## src/rtl/truth_sweep_ctrl_if.sv

```systemverilog
// Sweep request/result bundle between a requester and truth_sweep_ctrl.
// The requester drives start/abort/expected and the evaluator's z. The controller drives operands and results.
interface truth_sweep_if;
    logic        start;
    logic        abort;
    logic [31:0] expected;
    logic        z;
    logic        y1;
    logic        y0;
    logic        x2;
    logic        x1;
    logic        x0;
    logic        busy;
    logic        done;
    logic [31:0] table_out;
    logic [5:0]  mismatch_cnt;
    logic [4:0]  first_err;
    logic        pass;

    modport master (
        output start, abort, expected, z,
        input  y1, y0, x2, x1, x0, busy, done, table_out, mismatch_cnt, first_err, pass
    );

    modport slave (
        input  start, abort, expected, z,
        output y1, y0, x2, x1, x0, busy, done, table_out, mismatch_cnt, first_err, pass
    );
endinterface

```

## src/rtl/truth_sweep_ctrl.sv

```systemverilog
// Walks all 32 operand vectors through an external evaluator, holding each vector SETTLE+1 cycles.
// done is asserted 32*(SETTLE+1) edges after start is accepted. start is ignored while busy; abort wins.
module truth_sweep_ctrl #(
    parameter int unsigned SETTLE = 2
) (
    input  logic       clk,
    input  logic       rst_n,
    truth_sweep_if.slave bus
);
    typedef enum logic {IDLE, RUN} state_t;

    localparam logic [3:0] SETTLE_V = 4'(SETTLE);

    state_t      state_q, state_d;
    logic [4:0]  idx_q, idx_d;
    logic [3:0]  cnt_q, cnt_d;
    logic        done_q, done_d;
    logic [31:0] tab_q, tab_d;
    logic [5:0]  mis_q, mis_d;
    logic [4:0]  ferr_q, ferr_d;
    logic        pass_q, pass_d;
    logic        miss;

    assign miss = (bus.z != bus.expected[idx_q]);

    always_comb begin
        state_d = state_q;
        idx_d   = idx_q;
        cnt_d   = cnt_q;
        done_d  = 1'b0;
        tab_d   = tab_q;
        mis_d   = mis_q;
        ferr_d  = ferr_q;
        pass_d  = pass_q;
        case (state_q)
            IDLE: begin
                if (bus.start && !bus.abort) begin
                    state_d = RUN;
                    idx_d   = 5'd0;
                    cnt_d   = SETTLE_V;
                    tab_d   = '0;
                    mis_d   = '0;
                    ferr_d  = '0;
                    pass_d  = 1'b0;
                end
            end
            RUN: begin
                if (bus.abort) begin
                    state_d = IDLE;
                    pass_d  = 1'b0;
                end else if (cnt_q != 4'd0) begin
                    cnt_d = cnt_q - 4'd1;
                end else begin
                    tab_d[idx_q] = bus.z;
                    if (miss) begin
                        mis_d = mis_q + 6'd1;
                        if (mis_q == 6'd0) begin
                            ferr_d = idx_q;
                        end
                    end
                    if (idx_q == 5'd31) begin
                        state_d = IDLE;
                        done_d  = 1'b1;
                        // pass must reflect a miss on the final vector too
                        pass_d  = !miss && (mis_q == 6'd0);
                    end else begin
                        idx_d = idx_q + 5'd1;
                        cnt_d = SETTLE_V;
                    end
                end
            end
            default: state_d = IDLE;
        endcase
    end

    always_ff @(posedge clk) begin
        if (!rst_n) begin
            state_q <= IDLE;
            idx_q   <= '0;
            cnt_q   <= '0;
            done_q  <= 1'b0;
            tab_q   <= '0;
            mis_q   <= '0;
            ferr_q  <= '0;
            pass_q  <= 1'b0;
        end else begin
            state_q <= state_d;
            idx_q   <= idx_d;
            cnt_q   <= cnt_d;
            done_q  <= done_d;
            tab_q   <= tab_d;
            mis_q   <= mis_d;
            ferr_q  <= ferr_d;
            pass_q  <= pass_d;
        end
    end

    assign bus.busy = (state_q == RUN);
    assign {bus.y1, bus.y0, bus.x2, bus.x1, bus.x0} = bus.busy ? idx_q : 5'd0;
    assign bus.done         = done_q;
    assign bus.table_out    = tab_q;
    assign bus.mismatch_cnt = mis_q;
    assign bus.first_err    = ferr_q;
    assign bus.pass         = pass_q;
endmodule

```

## src/flat_wrapper.sv

```systemverilog
// flat-port wrapper written by rule: the top's interface ports become plain ports
module truth_sweep_ctrl_flat 
#(
    parameter int unsigned SETTLE = 2
)
  (clk, rst_n, bus_start, bus_abort, bus_expected, bus_z, bus_y1, bus_y0, bus_x2, bus_x1, bus_x0, bus_busy, bus_done, bus_table_out, bus_mismatch_cnt, bus_first_err, bus_pass);
  truth_sweep_if bus_i ();
  input  logic clk;
  input  logic rst_n;
  input wire logic [$bits(bus_i.start)-1:0] bus_start;
  input wire logic [$bits(bus_i.abort)-1:0] bus_abort;
  input wire logic [$bits(bus_i.expected)-1:0] bus_expected;
  input wire logic [$bits(bus_i.z)-1:0] bus_z;
  output wire logic [$bits(bus_i.y1)-1:0] bus_y1;
  output wire logic [$bits(bus_i.y0)-1:0] bus_y0;
  output wire logic [$bits(bus_i.x2)-1:0] bus_x2;
  output wire logic [$bits(bus_i.x1)-1:0] bus_x1;
  output wire logic [$bits(bus_i.x0)-1:0] bus_x0;
  output wire logic [$bits(bus_i.busy)-1:0] bus_busy;
  output wire logic [$bits(bus_i.done)-1:0] bus_done;
  output wire logic [$bits(bus_i.table_out)-1:0] bus_table_out;
  output wire logic [$bits(bus_i.mismatch_cnt)-1:0] bus_mismatch_cnt;
  output wire logic [$bits(bus_i.first_err)-1:0] bus_first_err;
  output wire logic [$bits(bus_i.pass)-1:0] bus_pass;
  assign bus_i.start = bus_start;
  assign bus_i.abort = bus_abort;
  assign bus_i.expected = bus_expected;
  assign bus_i.z = bus_z;
  assign bus_y1 = bus_i.y1;
  assign bus_y0 = bus_i.y0;
  assign bus_x2 = bus_i.x2;
  assign bus_x1 = bus_i.x1;
  assign bus_x0 = bus_i.x0;
  assign bus_busy = bus_i.busy;
  assign bus_done = bus_i.done;
  assign bus_table_out = bus_i.table_out;
  assign bus_mismatch_cnt = bus_i.mismatch_cnt;
  assign bus_first_err = bus_i.first_err;
  assign bus_pass = bus_i.pass;
  truth_sweep_ctrl #(.SETTLE(SETTLE)) u_core (.clk(clk), .rst_n(rst_n), .bus(bus_i));
endmodule
```

## config.mk

```make
export PLATFORM = asap7
export DESIGN_NAME = truth_sweep_ctrl_flat
export DESIGN_NICKNAME = d
export VERILOG_FILES = /design/src/rtl/truth_sweep_ctrl_if.sv /design/src/rtl/truth_sweep_ctrl.sv /design/src/flat_wrapper.sv
export SDC_FILE = /design/constraint.sdc
export NUM_CORES = 1
export LEC_CHECK = 0
export ABC_AREA = 1
export ABC_CLOCK_PERIOD_IN_PS = 390
export BUFFER_PORTS_ARGS = -buffer_cell BUFx2_ASAP7_75t_R
export CORE_MARGIN = 1.5
export CORE_UTILIZATION = 48
export CORNER = BC
export DETAILED_ROUTE_END_ITERATION = 8
export PLACE_DENSITY_LB_ADDON = 0.08
export REMOVE_ABC_BUFFERS = 1
export SLEW_MARGIN = 20
export SYNTH_ARGS = -nofsm -noshare
export SYNTH_HDL_FRONTEND = slang
export SYNTH_SLANG_ARGS = --single-unit
```

## constraint.sdc

```tcl
# times in ps, capacitances in fF
create_clock -name clk -period 390 [get_ports clk]
set_clock_uncertainty 20 [all_clocks]
set_input_delay 19.5 -clock clk [delete_from_list [all_inputs] [get_ports clk]]
set_output_delay 19.5 -clock clk [all_outputs]
set_load 1 [all_outputs]
```

# Yosys cells after proc, flatten, opt, wreduce, memory -nomap -nowiden
# Cells that the tools add are included.
# totals
word_cells	81
regBits	55
output_inout_bits	51
input_bits	37
# classes
n_eq_ne	11
n_mux	41
n_addsub	3
magnitude_cmp	2
n_bitwise	2
n_reduce_logical	14
# op_table
operator	n
$mux 32	3
$pmux 32 s2	1
$mux 5	9
$bwmux 32	1
$mux 6	4
$pmux 5 s2	2
$mux 4	4
$pmux 6 s2	1
$mux 1	11
$ne 2x2->1 const B	5
$ne 3x3->1 const B	3
$reduce_and 3->1	3
$pmux 4 s2	1
$reduce_and 4->1	2
$add 6x1->6 const B	1
$logic_not 6->1	1
$lt 5x6->1 const B	1
$add 5x1->5 const B	1
$bmux 1 s5	1
$demux 1 s5	1
$eq 5x5->1 const B	1
$ge 5x1->1 const B	1
$reduce_and 5->1	1
$pmux 1 s2	2
8 further kinds	12

# Longest topological paths before layout
# depth
word_depth	9
depth_mapped	13
ltp_nobuf	12

# Worst setup path after synthesis
# No wires, ideal clock.
# synth_timing
path_kind	register to register
start	register u_core.idx_q[0]
end	register u_core.mis_q[2] (netlist: u_core.bus.mismatch_cnt[2])
required_time_ps	355.0
period_less_slack_ps	261.4
path_stages_with_launch	14
path_buffers	2
setup_ps	15.0
slack_ps	128.6
arrival_time_ps	226.4
path_cell_list	DFFHQNx1 -> INVx5 -> BUFx12f -> NAND2x1 -> AOI21x1 -> OAI21x1 -> NAND2x2 -> NOR2x2 -> NAND2x2 -> XOR2x1 -> AOI21x1 -> BUFx6f -> OAI21x1 -> AOI21x1
# synth_via
elab_chain_cells	5
# synth_lines
item	line_no	rtl
from (decl)	truth_sweep_ctrl.sv:15	logic [4:0] idx_q, idx_d;
from (signal assigned)	truth_sweep_ctrl.sv:88	idx_q <= idx_d;
$bmux 1 s5	truth_sweep_ctrl.sv:24	assign miss = (bus.z != bus.expected[idx_q]);
$mux 1 (not written as such)	truth_sweep_ctrl.sv:24	
$ne 1x1->1	truth_sweep_ctrl.sv:24	
$ne 2x2->1 (no line)	--	
$reduce_and 4->1 (no line)	--	
to (signal assigned)	truth_sweep_ctrl.sv:92	mis_q <= mis_d;
to (decl)	truth_sweep_ctrl.sv:19	logic [5:0] mis_q, mis_d;
# No other way between the ends. The select of a mux whose other input is x is not followed.
# A chain may end at the register's enable or synchronous reset.

# Final worst setup path
# Ends and elaborated chain as after synthesis.

==> reports/results.tsv <==
metric	value	unit
outcome	finished, final reports clean	
leading post-synthesis cells by cell area	DFFHQNx1_ASAP7_75t_R 27%, NAND2x1_ASAP7_75t_R 9.6%, AOI21x1_ASAP7_75t_R 9.3%	
design area	66.0	sq um
measured slew at the worst slew-check pin	122	ps
Leakage Power	0.0417	uW
endpoints failing setup	0	
drt via density	6.60	
vertical die dimension	14.1	um
insertion delay of the later-clocked pin in the worst-skew pair	45	ps
clock sink count	55	
cell accounting for the most synthesized area	DFFHQNx1_ASAP7_75t_R	
maximum VDD drop	4280	uV
CP most frequent cell	AOI21x1_ASAP7_75t_R	
count of final max-slew check failures	0	
number of cell rows	40	
Seq/Total Area, Yosys	27.1	%
DRT Pass-1 Iters	4	
commonest cells after routing, fill and taps aside	102 x INVx1_ASAP7_75t_R, 93 x BUFx2_ASAP7_75t_R, 65 x NAND2x1_ASAP7_75t_R, 55 x DFFHQNx1_ASAP7_75t_R, 47 x AOI21x1_ASAP7_75t_R	
cell family with the largest share of critical-path delay	compound AO/OA/AOI/OAI gates	
Worst Setup End Kind	flip-flop	
nets	651	
CTS tree	done	
final standard cell count with taps included and fillers excluded	693	
number of port buffers	87	
antenna-violating nets left	0	
DRC violations left	0	
starting density of the core	49.4	%
sum of buffers and inverters on the critical path	1	
critical path fanouts, max	16	
Filler cells	686	
Die Wd	14.1	um
overall global routing resource usage	7.94	%
CTS clk-pin slew, worst paths	24	ps
Root Driver	BUFx4_ASAP7_75t_R	
overflow left after global routing	0	
Post-Syn Instances	540	
global-route wire length before repair	2090	um
Post-Synthesis Mean Instance Area	0.109	sq um
worst hold margin	0.883	ps
antenna cell count	0	
detailed-routing wirelength on M2	529	um
hold buffers post-CTS	5	
leading cell type in the layout, fill and taps excluded	INVx1_ASAP7_75t_R	
detailed-routed wire length on M3	610	um
number of buffers inserted to repair setup after CTS	0	
sum of M4 wire segment lengths after detailed routing	104	um
Netlist Area Pre-Place	59.1	sq um
area of the die	199	sq um
count of routing violations after the opening detailed-route iteration	85	
post-CTS resize count	0	
crit path cell chain	BUFx3 -> NAND2x1 -> AOI21x1 -> OAI21x1 -> NAND2x2 -> NOR2x2 -> NAND2x2 -> XOR2x1 -> AOI21x1 -> OAI21x1 -> AOI21x1	
total routed wirelength	1290	um
vias in the first global route	4268	
normalized max-slew margin	61.8	%
pwr dens	6660	nW/um^2
Hold Vio Cnt, Final	0	
Via Count	4573	
mean routed wirelength per cell	1.85	um
placed cell areas	65.1	sq um
number of distinct standard cells referenced by the synthesized netlist	33	
highest-delay cell along the critical path	DFFHQNx1_ASAP7_75t_R	
worst stage delay on the critical path	61	ps
simple-gate share of the synthesized area	29.3	%
critical path data required time	402	ps
HPWL Detailed	991	um
register bit count reported by yosys	55	
final clock period utilization by the worst path	80.8	%
kind of launch point of the worst setup path	flip-flop	
core box area	120	sq um
post-synth top area share	27.1	%
num ports	88	
fraction of layout cells with a size suffix above 1	27.4	%
total placed cells including tap cells	682	
kind of critical path	flip-flop to flip-flop	
global placer's final weighted congestion	0.549	
top achievable clock speed	3180	MHz
clk buf depth	2	
TritonCTS Buffers	5	
RSZ-0062 raised after global routing	no	
dominant combinational cell family by area after synthesis	simple AND/OR/NAND/NOR gates	
time the worst path needs with I/O delays and setup	315	ps
adder and majority cell fraction of the synthesized area	0	%
max-capacitance violation count	0	
critical path data arrival time	327	ps
compound-cell area share of the yosys netlist	29.1	%
H-tree levels	2	
path type of the worst min-delay path	primary input to flip-flop	
largest net degree at the start of global routing	41	
number of warning messages in the yosys log	1	
post-route setup TNS	0	ps
Area Overhead vs Synth	11.7	%
area share of xor/xnor cells in the synthesized design	0.567	%
cell families (layout without fill, tap and decap cells):
group | after synthesis | in the layout
AO/OA/AOI/OAI | 155 | 155
XOR/XNOR | 2 | 2
buffers and inverters | 140 | 213
flip-flops | 55 | 55
AND/OR/NAND/NOR | 188 | 188
per-layer routing:
layer  GRT usage [%]  part of all wire, %  up-vias
M1                 -                    -     1880
M2              18.8                   41     2405
M3              15.7                   47      239
M4              1.96                  8.1       49
M5              2.04                  3.1        0
M6                 0                    0        0
M7                 0                    0        -
tightest hold or removal path: stages:
cell and delay, ps:
BUFx2_ASAP7_75t_R 37, OAI21x1_ASAP7_75t_R 13, AOI21x1_ASAP7_75t_R 6
area by class of cell:
class / instances / area, sq um / area share (%)
Multi-Input combinational cell: 345 / 34.8 / 52.8
Inverter: 108 / 4.90 / 7.42
Sequential cell: 55 / 16.0 / 24.3
Timing Repair Buffer: 99 / 7.32 / 11.1
Clock buffer: 6 / 0.583 / 0.884
Tap cell: 80 / 2.33 / 3.53
cell usage after synthesis:
library cell	instances
AOI21x1_ASAP7_75t_R	47
BUFx2_ASAP7_75t_R	16
NAND3x1_ASAP7_75t_R	2
OA211x2_ASAP7_75t_R	5
INVx2_ASAP7_75t_R	3
AND5x1_ASAP7_75t_R	1
INVx3_ASAP7_75t_R	1
AND2x2_ASAP7_75t_R	23
INVx5_ASAP7_75t_R	1
OAI21x1_ASAP7_75t_R	34
OR3x1_ASAP7_75t_R	1
BUFx3_ASAP7_75t_R	4
OR5x1_ASAP7_75t_R	2
XOR2x1_ASAP7_75t_R	1
BUFx12f_ASAP7_75t_R	1
BUFx4f_ASAP7_75t_R	2
NAND2x2_ASAP7_75t_R	4
INVx4_ASAP7_75t_R	1
OA21x2_ASAP7_75t_R	18
AND3x4_ASAP7_75t_R	2
NOR2x1_ASAP7_75t_R	46
AOI211x1_ASAP7_75t_R	1
INVx1_ASAP7_75t_R	102
NOR2x2_ASAP7_75t_R	3
AND3x1_ASAP7_75t_R	38
NAND2x1_ASAP7_75t_R	65
AO21x1_ASAP7_75t_R	27
OR2x2_ASAP7_75t_R	1
BUFx6f_ASAP7_75t_R	9
DFFHQNx1_ASAP7_75t_R	55
AO32x1_ASAP7_75t_R	20
XOR2x2_ASAP7_75t_R	1
AOI22x1_ASAP7_75t_R	3
sequential cells by signal (all words and copies together) (netlist names):
name	cells
u_core.bus.busy	1
u_core.bus.done	1
u_core.bus.first_err	5
u_core.bus.mismatch_cnt	6
u_core.bus.pass	1
u_core.bus.table_out	32
u_core.cnt_q	4
u_core.idx_q	5
final timing paths:
| path | slack, ps | end | depth (start not counted) | startpoint |
|---|---|---|---|---|
| worst max register to register | 75 | u_core.bus.mismatch_cnt[2] | 11 | u_core.idx_q[0] |
| worst min register to register | 19 | u_core.bus.mismatch_cnt[3] | 1 | u_core.bus.mismatch_cnt[3] |
| worst min-delay path | 0.9 | u_core.bus.mismatch_cnt[3] | 3 | rst_n |
| worst max-delay path | 75 | u_core.bus.mismatch_cnt[2] | 11 | u_core.idx_q[0] |
through the flow:
step | worst slack [ps] | power (uW) | utilization (%)
3_3_place_gp | 84.5 | 347 | 54.4
6_report | 75.0 | 440 | 55.2
5_1_grt | 67.5 | 453 | 55.2
3_5_place_dp | 81.1 | 348 | 54.4
4_1_cts | 79.8 | 442 | 55.2
2_1_floorplan | 1.77 | 322 | -
report_power, final:
group	leakage, uW	switching (uW)	internal, uW	total (uW)
clock network	0.000424	65.3	34.5	99.8
logic	0.0322	78.7	41.3	120
registers	0.00905	3.86	216	220
(Power assumes the default switching activity.)
